**config.mk**
```make
export PLATFORM = asap7
export DESIGN_NAME = serial_add_ctrl
export DESIGN_NICKNAME = d
export VERILOG_FILES = /design/src/rtl/serial_add_pkg.sv /design/src/rtl/serial_add_ctrl_fa_bit.sv /design/src/rtl/serial_add_ctrl.sv
export SDC_FILE = /design/constraint.sdc
export NUM_CORES = 1
export LEC_CHECK = 0
export BUFFER_PORTS_ARGS = -buffer_cell BUFx4_ASAP7_75t_R
export CAP_MARGIN = 20
export CORE_MARGIN = 2
export CORE_UTILIZATION = 45
export CORNER = TC
export CTS_CLUSTER_DIAMETER = 40
export DETAILED_ROUTE_END_ITERATION = 8
export PLACE_DENSITY = 0.79
export SKIP_CTS_REPAIR_TIMING = 1
export SLEW_MARGIN = 10
export SYNTH_ARGS = -nofsm -noshare
export SYNTH_HDL_FRONTEND = slang
export SYNTH_SLANG_ARGS = --single-unit
export TNS_END_PERCENT = 30
```
**constraint.sdc**
```tcl
# times in ps, capacitances in fF
create_clock -name clk -period 550 [get_ports clk]
set_input_delay 55 -clock clk [delete_from_list [all_inputs] [get_ports clk]]
set_output_delay 55 -clock clk [all_outputs]
set_load 1 [all_outputs]
```
**src/rtl/serial_add_pkg.sv**
```systemverilog
// Shared types for the bit-serial adder sequencer.
package serial_add_pkg;

  typedef enum logic [1:0] {
    ST_IDLE = 2'd0,
    ST_RUN  = 2'd1,
    ST_DONE = 2'd2
  } state_e;

endpackage

```
**src/rtl/serial_add_ctrl_fa_bit.sv**
```systemverilog
// 1-bit full adder composed of two half-adder cells and an OR for the carry.
module ha_cell (
  input  logic a,
  input  logic b,
  output logic s,
  output logic c
);

  assign s = a ^ b;
  assign c = a & b;

endmodule

module fa_bit (
  input  logic a,
  input  logic b,
  input  logic cin,
  output logic s,
  output logic co
);

  logic s1, c1, c2;

  ha_cell u_ha0 (.a(a),  .b(b),   .s(s1), .c(c1));
  ha_cell u_ha1 (.a(s1), .b(cin), .s(s),  .c(c2));

  assign co = c1 | c2;

endmodule

```
**src/rtl/serial_add_ctrl.sv**
```systemverilog
// Bit-serial adder sequencer: one shared full-adder cell, one bit per clock, LSB first.
module serial_add_ctrl
  import serial_add_pkg::*;
#(
  parameter int unsigned WIDTH = 8
) (
  input  logic             clk,
  input  logic             rst_n,
  input  logic             start,
  input  logic [WIDTH-1:0] a,
  input  logic [WIDTH-1:0] b,
  input  logic             cin,
  output logic             busy,
  output logic             done,
  output logic [WIDTH-1:0] sum,
  output logic             cout
);

  localparam int unsigned CNT_W = $clog2(WIDTH);
  localparam logic [CNT_W-1:0] CNT_LAST = CNT_W'(WIDTH - 1);

  state_e           state_q, state_d;
  logic [WIDTH-1:0] a_sh_q, a_sh_d;
  logic [WIDTH-1:0] b_sh_q, b_sh_d;
  logic [WIDTH-1:0] r_sh_q, r_sh_d;
  logic [WIDTH-1:0] sum_q, sum_d;
  logic             carry_q, carry_d;
  logic             cout_q, cout_d;
  logic [CNT_W-1:0] cnt_q, cnt_d;

  logic             fa_s, fa_co;
  logic [WIDTH-1:0] r_next;

  fa_bit u_fa (
    .a  (a_sh_q[0]),
    .b  (b_sh_q[0]),
    .cin(carry_q),
    .s  (fa_s),
    .co (fa_co)
  );

  // Final sum bit enters the MSB on the same edge the result is published.
  assign r_next = {fa_s, r_sh_q[WIDTH-1:1]};

  always_comb begin
    state_d = state_q;
    a_sh_d  = a_sh_q;
    b_sh_d  = b_sh_q;
    r_sh_d  = r_sh_q;
    sum_d   = sum_q;
    carry_d = carry_q;
    cout_d  = cout_q;
    cnt_d   = cnt_q;
    case (state_q)
      ST_IDLE, ST_DONE: begin
        if (start) begin
          state_d = ST_RUN;
          a_sh_d  = a;
          b_sh_d  = b;
          carry_d = cin;
          cnt_d   = '0;
        end else begin
          state_d = ST_IDLE;
        end
      end
      ST_RUN: begin
        a_sh_d  = a_sh_q >> 1;
        b_sh_d  = b_sh_q >> 1;
        r_sh_d  = r_next;
        carry_d = fa_co;
        if (cnt_q == CNT_LAST) begin
          state_d = ST_DONE;
          sum_d   = r_next;
          cout_d  = fa_co;
        end else begin
          cnt_d = cnt_q + CNT_W'(1);
        end
      end
      default: state_d = ST_IDLE;
    endcase
  end

  always_ff @(posedge clk) begin
    if (!rst_n) begin
      state_q <= ST_IDLE;
      a_sh_q  <= '0;
      b_sh_q  <= '0;
      r_sh_q  <= '0;
      sum_q   <= '0;
      carry_q <= 1'b0;
      cout_q  <= 1'b0;
      cnt_q   <= '0;
    end else begin
      state_q <= state_d;
      a_sh_q  <= a_sh_d;
      b_sh_q  <= b_sh_d;
      r_sh_q  <= r_sh_d;
      sum_q   <= sum_d;
      carry_q <= carry_d;
      cout_q  <= cout_d;
      cnt_q   <= cnt_d;
    end
  end

  assign busy = (state_q == ST_RUN);
  assign done = (state_q == ST_DONE);
  assign sum  = sum_q;
  assign cout = cout_q;

endmodule

```
==> flow_summary_export.csv, run 1 <==
group,metric,value,unit
status,outcome,"finished, final reports clean",
synthesis,ys_types,22,
die,die_h,11.7,um
die,start_util,0.477,
sta,holdWs,41.8,ps
final_layout,final_layout_size_suffix_gt1_frac,0.482,
global_routing,grt_use_total,0.0440,
sta,max-slew-margin-rel,0.418,
final_layout,layout-area-overhead-vs-synth,13.6,%
detailed_routing,ant_nets,0,
worst_setup_path,crit_required,495,ps
synthesis,synth.area.top_cells,"DFFHQNx1, OA211x2, OA21x2, AO32x1, INVx1",
clock_network,htreeDepth,2,
sta,maxSlewViolCount,0,
power,p_leak,0.0278,uW
sta,fmax,2640,MHz
die,fp.dieW,11.7,um
die,ioPinCount,31,
placement,placed_cells,270,
sta,min_period,379,ps
detailed_routing,drc,0,
die,core-area,55.5,um2
synthesis,ys_seq_area_frac,0.419,
clock_network,clk_path_buf_depth,2,
synthesis,yosysWarnings,1,
sta,fin_worst_skew,4.52,ps
synthesis,syn_nets,226,
detailed_routing,via_count,1900,
min_path,hold_class,"in2reg",
sta,fin_ws,171,ps
sta,setup_violations,0,
worst_setup_path,cp.arrival,324,ps
job,maxCapViolations,0,
power,irDropWorstVdd,0.00101,V
clock_network,clkTransAtPathRegs,35,ps
global_routing,grt_pass1_wl,791,um
worst_setup_path,path_max_fanout,30,
sta,worst_slew_pin_slew,186,ps
synthesis,synth_commonest_cells,"DFFHQNx1, INVx1, OA211x2",
final_layout,fin_util,0.542,
worst_setup_path,critPathKind,"reg2out",
synthesis,synthFlopType,"DFFHQNx1",
placement,dp_hpwl,321,um
worst_setup_path,start_kind,"register",
final_layout,regArea,11.1,um2
detailed_routing,dr.pass1.iters,4,
die,die_area,136,um2
global_routing,grt_pass1_vias,1666,
sta,hold_viol,0,
synthesis,syn_area_per_cell,0.129,um2
die,rows,27,
placement,io_buffers,30,
placement,pre_cts_ws,237,ps
final_layout,multi_input_area,11.7,um2
global_routing,gr-total-overflow,0,
detailed_routing,post_drt_wl_per_cell,1.75,um
sta,rsz0062_at_grt,"no",
clock_network,numCtsBuffers,5,
synthesis,yosysTopAreaCell,"DFFHQNx1",
detailed_routing,drtIter0Drc,131,
global_routing,grt_start_max_net_pins,39,
synthesis,synthArstFlopShare,0,
synthesis,syn_inst,205,
power,cellPowerDensity,5180,nW/um2
synthesis,yosys.area.top_type_share,0.419,
synthesis,netlist_area,26.5,um2
clock_network,clk_latency,53,ps
final_layout,fillers,297,
worst_setup_path,end_kind,"output pin",
final_layout,nets,244,
clock_network,clockRootBuffer,"BUFx2",
placement,place_congestion,0.516,
synthesis,yosysMostFrequentCell,"DFFHQNx1",
final_layout,layoutNonFillerInstCount,278,
detailed_routing,via_per_inst,6.83,
detailed_routing,routed_wl,486,um
clock_network,cts.sinks,38,
synthesis,ys_ff_latch,38,
final_layout,diodes,0,
sta,setup-tns-final,0,ps
clock_network,cts_tree,"built",
sta,min_period_over_period,0.690,
-- placed cells by master, fill, tap and decap left out --
master	synthesis	final
NAND2x1	1	1
OR4x1	9	9
OA221x2	1	1
AND4x1	2	2
AOI21x1	1	1
AO32x1	16	16
OA21x2	19	19
INVx2	7	7
DFFHQNx1	38	38
BUFx3	3	2
OR3x1	1	1
AND2x2	4	4
FAx1	1	1
OA31x2	2	2
AND3x1	4	4
BUFx4	0	30
INVx1	34	34
NOR2x1	2	2
OA211x2	34	34
INVx3	0	1
BUFx2	15	7
AO21x1	7	7
NAND2x2	1	1
-- metal layers --
metal | up-vias | global-route usage | routed length (um)
M4 | 29 | 0.0164 | 34
M3 | 102 | 0.0791 | 229
M6 | 0 | 0 | 0
M5 | 0 | 0.0241 | 31
M7 | - | 0 | 0
M1 | 764 | - | -
M2 | 1005 | 0.0961 | 190
-- sequential cells by signal (all words and copies together) (netlist names) --
register  flops
a_sh_q        8
carry_q       1
b_sh_q        8
cout          1
r_sh_q        7
cnt_q         3
state_q       2
sum           8
-- logic make-up after synthesis --
family / share of synthesized area
AOI/OAI and AO/OA: 0.347
buffers and inverters: 0.139
DFF: 0.419
and+or+nand+nor: 0.0876
adders and majority gates: 0.00771
-- worst max-delay path: stages, from the launching register on --
cell and delay, ps:
DFFHQNx1 56, BUFx3 42, INVx1 89, AND2x2 52
BUFx4 27
-- metrics by stage --
stage / total power [uW] / area, um2
floorplan: 115 / 26.5
global placement: 119 / 29.5
detailed placement: 119 / 29.5
CTS: 156 / 30.1
global route: 160 / 30.1
finish: 156 / 30.1
-- final cells by class --
class                           instances  share of cell area
Multi-Input combinational cell        105               0.389
Sequential cell                        38               0.369
Timing Repair Buffer                   32               0.108
Inverter                               41              0.0630
Tap cell                               54              0.0524
Clock buffer                            7              0.0170
Clock inverter                          1             0.00242
-- worst paths after layout --
check | start | to | slack (ps) | depth (start not counted)
setup / recovery | state_q[1]$_SDFFE_PN0P_ | done | 171 | 4
setup reg to reg | state_q[1]$_SDFFE_PN0P_ | cnt_q[1]$_SDFFE_PN0P_ | 255 | 4
hold reg to reg | r_sh_q[6]$_SDFFE_PN0P_ | r_sh_q[5]$_SDFFE_PN0P_ | 74 | 2
hold / removal | a[7] | a_sh_q[7]$_SDFFE_PN0P_ | 42 | 3
-- power by group --
part	switching (uW)	leakage [uW]	total (uW)	internal, uW
combinational	12.5	0.0188	26.7	14.1
clock	26.7	0.000554	40.2	13.6
sequential	1.81	0.00846	88.7	86.8
Note: power is estimated with default switching activity, not from simulation.
==> inputs of run 2 (changes only) <==
--- a/config.mk
+++ b/config.mk
@@ -12,7 +12,7 @@
 export CORNER = TC
 export CTS_CLUSTER_DIAMETER = 40
 export DETAILED_ROUTE_END_ITERATION = 8
-export PLACE_DENSITY = 0.79
+export PLACE_DENSITY = 0.81
 export SKIP_CTS_REPAIR_TIMING = 1
 export SLEW_MARGIN = 10
 export SYNTH_ARGS = -nofsm -noshare
==> constraint.sdc (replaced) <==
# times in ps, capacitances in fF
create_clock -name clk -period 310 [get_ports clk]
set_input_delay 31 -clock clk [delete_from_list [all_inputs] [get_ports clk]]
set_output_delay 31 -clock clk [all_outputs]
set_load 1 [all_outputs]
==> run 2 against run 1 <==
Sequential share of layout area down 0.39 points; total power up 86%; register-to-register slack worse by 190 ps; largest cell class unchanged; cell area up 1.1%.
==> flow_summary_export.csv, run 2 (same netlist as run 1, synthesis figures left out) <==
group,metric,value,unit
status,outcome,"finished, final reports clean",
sta,max-slew-margin-rel,0.710,
placement,pre_cts_ws,77.3,ps
worst_setup_path,cp_cell_sequence,"INVx2 -> NAND2x1 -> INVx1 -> BUFx4",
worst_setup_path,cp-startpoint,"state_q[0]$_SDFFE_PN0P_",
global_routing,grt_pass1_vias,1704,
die,start_util,0.477,
min_path,hold_class,"in2reg",
final_layout,nets,245,
detailed_routing,post_drt_wl_per_cell,1.76,um
final_layout,final_area,30.4,um2
worst_setup_path,critPathKind,"reg2out",
placement,place_area,29.6,um2
detailed_routing,via_per_inst,6.85,
detailed_routing,dr.pass1.iters,4,
power,p_total,290,uW
power,p_switching,71.7,uW
die,ioPinCount,31,
die,die_h,11.7,um
detailed_routing,wl_m2,177,um
power,p_clk_frac,0.293,
power,p_sw_frac,0.247,
global_routing,gr-total-overflow,0,
placement,io_buffers,30,
power,p_int,218,uW
sta,hold_viol,0,
sta,maxSlewViolCount,0,
min_path,min_from,"a[7]",
power,combPwrFrac,0.164,
final_layout,mostFrequentLayoutCells,"DFFHQNx1, INVx1, OA211x2, BUFx4, OA21x2",
clock_network,clk_path_buf_depth,2,
die,core-area,55.5,um2
worst_setup_path,r2r_start,"state_q[0]$_SDFFE_PN0P_",
detailed_routing,drtIter0Drc,92,
global_routing,grt_pass1_wl,796,um
detailed_routing,ant_nets,0,
sta,min_period,283,ps
detailed_routing,drc,0,
detailed_routing,wl_m3,249,um
sta,setup_violations,0,
sta,rsz0062_at_grt,"no",
sta,worst_slew_pin_slew,92.8,ps
die,rows,27,
clock_network,clockRootBuffer,"BUFx2",
power,p_seq_frac,0.543,
worst_setup_path,slowest_delay,63,ps
placement,dp_hpwl,341,um
clock_network,htreeDepth,2,
global_routing,grt_start_max_net_pins,39,
worst_setup_path,path_max_fanout,29,
detailed_routing,via_count,1912,
final_layout,layout-area-overhead-vs-synth,14.8,%
job,maxCapViolations,0,
power,p_leak,0.0285,uW
clock_network,clkTransAtPathRegs,34,ps
sta,fin_worst_skew,4.75,ps
final_layout,final_layout_size_suffix_gt1_frac,0.484,
power,cellPowerDensity,9540,nW/um2
placement,place_congestion,0.528,
die,die_area,136,um2
final_layout,layout_commonest_cell,"DFFHQNx1",
worst_setup_path,start_kind,"register",
worst_setup_path,crit_required,279,ps
sta,setup-tns-final,0,ps
detailed_routing,wl_m4,37,um
detailed_routing,routed_wl,491,um
clock_network,cts_tree,"built",
worst_setup_path,end_kind,"output pin",
sta,holdWs,19.2,ps
sta,fmax,3530,MHz
global_routing,grt_use_total,0.0439,
worst_setup_path,r2r_slack,70,ps
sta,fin_ws,26.6,ps
final_layout,diodes,0,
clock_network,numCtsBuffers,5,
die,fp.dieW,11.7,um
power,irDropWorstVdd,0.00184,V
clock_network,cts.sinks,38,
worst_setup_path,crit_slowest_cell,"DFFHQNx1",
sta,min_period_over_period,0.914,
clock_network,clk_latency,53,ps
worst_setup_path,cp.arrival,252,ps
## run 2: changes by cell type in the layout (fill, tap and decap cells not counted), sizes merged
cell	change
BUF	+2
INV	-1
## run 2: cell type report
cell class                      count  area (um2)
Clock buffer                        8       0.758
Timing Repair Buffer               33        3.38
Fill cell                         297        25.1
Inverter                           41        1.90
Sequential cell                    38        11.1
Tap cell                           54        1.57
Multi-Input combinational cell    105        11.7
## run 2: final timing paths
path	end	cells after the start
max	busy	4
min reg2reg	r_sh_q[5]$_SDFFE_PN0P_	2
min	a_sh_q[7]$_SDFFE_PN0P_	3
max reg2reg	b_sh_q[0]$_SDFFE_PN0P_	4
## run 2: through the flow
stage          cells  utilization
2_1_floorplan    205            -
3_3_place_gp     271        0.534
3_5_place_dp     271        0.534
4_1_cts          279        0.547
5_1_grt          279        0.547
6_report         279        0.547
## run 2: worst max-delay path: cells and delay by family (launching register included)
kind                   cells  cell delay (ps)
DFF                        1               63
buffers and inverters      3               86
and+or+nand+nor            1               50
## run 2: metal layers
metal | global-route usage | share of wire | vias up
M6 | 0 | 0 | 0
M1 | - | - | 765
M2 | 0.0904 | 0.36 | 982
M3 | 0.0885 | 0.51 | 134
M4 | 0.0144 | 0.075 | 31
M7 | 0 | 0 | -
M5 | 0.0199 | 0.051 | 0
## run 2: power by group through the flow
stage	Clock (uW)	Sequential (uW)	Combinational, uW
floorplan	0	163	40.5
global placement	0	164	46.9
detailed placement	0	164	47.2
CTS	86.0	157	47.3
global route	89.7	158	49.8
finish	85.0	157	47.4
==> inputs of run 3 (changes only) <==
--- a/config.mk
+++ b/config.mk
@@ -7,7 +7,8 @@
 export LEC_CHECK = 0
 export BUFFER_PORTS_ARGS = -buffer_cell BUFx4_ASAP7_75t_R
 export CAP_MARGIN = 20
-export CORE_MARGIN = 2
+export CORE_ASPECT_RATIO = 1.75
+export CORE_MARGIN = 0.75
 export CORE_UTILIZATION = 45
 export CORNER = TC
 export CTS_CLUSTER_DIAMETER = 40
==> run 3 against run 2 <==
Critical path depth unchanged; cell area increased by 3.2%; combinational power increased by 0.8%; first-iteration DRC count decreased by 17%; largest cell class unchanged; largest power group unchanged; non-clock buffer count unchanged; clock-buffer cell count unchanged; clock skew increased by 0.76 ps; critical endpoint is now done; sequential power about the same; clock power increased by 38%.
==> flow_summary_export.csv, run 3 (same netlist as run 1, synthesis figures left out) <==
group,metric,value,unit
final_layout,layout_commonest_cell,"DFFHQNx1",
sta,maxSlewViolCount,0,
die,fp.dieW,7.30,um
sta,min_period_over_period,0.959,
sta,worst_slew_pin_slew,92.8,ps
final_layout,layout-area-overhead-vs-synth,18.5,%
detailed_routing,drc,0,
die,core-area,57.7,um2
final_layout,nets,245,
worst_setup_path,crit_slowest_cell,"DFFHQNx1",
die,die_h,11.6,um
worst_setup_path,start_kind,"register",
placement,dp_hpwl,313,um
worst_setup_path,path_max_fanout,16,
global_routing,grt_pass1_wl,794,um
clock_network,clk_path_buf_depth,2,
sta,hold_viol,0,
sta,fin_worst_skew,5.51,ps
worst_setup_path,end_kind,"output pin",
die,die_area,84.9,um2
worst_setup_path,slowest_delay,84,ps
clock_network,numCtsBuffers,5,
detailed_routing,via_per_inst,6.43,
power,p_leak,0.0292,uW
detailed_routing,wl_m2,162,um
sta,fmax,3360,MHz
final_layout,mostFrequentLayoutCells,"DFFHQNx1, OA211x2, INVx1, BUFx4, OA21x2",
placement,place_congestion,0.488,
placement,io_buffers,30,
clock_network,clk_latency,54,ps
worst_setup_path,cp.arrival,266,ps
sta,setup_violations,0,
final_layout,layoutNonFillerInstCount,299,
detailed_routing,ant_nets,0,
job,maxCapViolations,0,
status,outcome,"finished, final reports clean",
clock_network,clockRootBuffer,"BUFx2",
worst_setup_path,critPathKind,"reg2out",
clock_network,cts_tree,"built",
detailed_routing,post_drt_wl_per_cell,1.62,um
worst_setup_path,crit_required,279,ps
detailed_routing,wl_m3,261,um
sta,fin_ws,12.7,ps
placement,pre_cts_ws,61.6,ps
detailed_routing,routed_wl,483,um
sta,min_period,297,ps
final_layout,fillers,297,
detailed_routing,dr.pass1.iters,4,
power,p_total,322,uW
detailed_routing,drtIter0Drc,76,
power,cellPowerDensity,10300,nW/um2
die,ioPinCount,31,
global_routing,grt_start_max_net_pins,39,
detailed_routing,via_count,1923,
worst_setup_path,cp_cell_sequence,"INVx2 -> BUFx6f -> AND2x2 -> BUFx4",
min_path,hold_class,"in2reg",
clock_network,cts.sinks,38,
final_layout,diodes,0,
sta,max-slew-margin-rel,0.710,
power,irDropWorstVdd,0.00570,V
sta,rsz0062_at_grt,"no",
global_routing,grt_pass1_vias,1863,
global_routing,gr-total-overflow,0,
global_routing,grt_use_total,0.0730,
clock_network,htreeDepth,2,
detailed_routing,top_layer,"M5",
die,start_util,0.458,
detailed_routing,wl_m4,39,um
clock_network,clkTransAtPathRegs,38,ps
placement,placed_cells,291,
sta,setup-tns-final,0,ps
final_layout,final_layout_size_suffix_gt1_frac,0.489,
die,rows,37,
-- run 3: cell count changes in the layout (fill, tap and decap cells not counted) --
cell | before | now
BUFx2 | 6 | 5
INVx2 | 7 | 8
BUFx24 | 0 | 1
INVx1 | 34 | 33
-- run 3: cell type report --
| class | instances | area [um2] | share of cell area |
|---|---|---|---|
| Sequential cell | 38 | 11.1 | 0.353 |
| Clock buffer | 8 | 1.12 | 0.0358 |
| Inverter | 41 | 1.91 | 0.0609 |
| Multi-Input combinational cell | 105 | 11.7 | 0.373 |
| Timing Repair Buffer | 33 | 3.38 | 0.108 |
| Tap cell | 74 | 2.16 | 0.0688 |
-- run 3: per-stage QoR --
stage | hold WS (ps) | area, um2 | utilization
finish | 16.4 | 31.3 | 0.543
global route | 13.7 | 31.3 | 0.543
CTS | 16.7 | 31.3 | 0.543
detailed placement | 75.5 | 30.2 | 0.523
global placement | 75.5 | 30.2 | 0.523
floorplan | 55.1 | 26.5 | -
-- run 3: final timing paths --
| path | start | slack, ps | to | cells after the start |
|---|---|---|---|---|
| min reg2reg | r_sh_q[4]$_SDFFE_PN0P_ | 73 | r_sh_q[3]$_SDFFE_PN0P_ | 2 |
| max reg2reg | state_q[0]$_SDFFE_PN0P_ | 66 | a_sh_q[5]$_SDFFE_PN0P_ | 4 |
| max | state_q[1]$_SDFFE_PN0P_ | 13 | done | 4 |
| min | b[7] | 16 | b_sh_q[7]$_SDFFE_PN0P_ | 3 |
-- run 3: layer usage --
metal | vias to the layer above | GRT usage
M1 | 765 | -
M2 | 1026 | 0.150
M3 | 110 | 0.155
M4 | 22 | 0.0194
M5 | 0 | 0.0305
M6 | 0 | 0
M7 | - | 0
-- run 3: worst max-delay path: cells and delay by family (launching register included) --
kind          cells  cell delay, ps
buf+inv           3              99
simple gates      1              24
flops             1              84
-- run 3: report_power, final --
part	switching (uW)	internal, uW
Clock	49.5	67.6
Sequential	3.31	154
Combinational	22.7	25.1
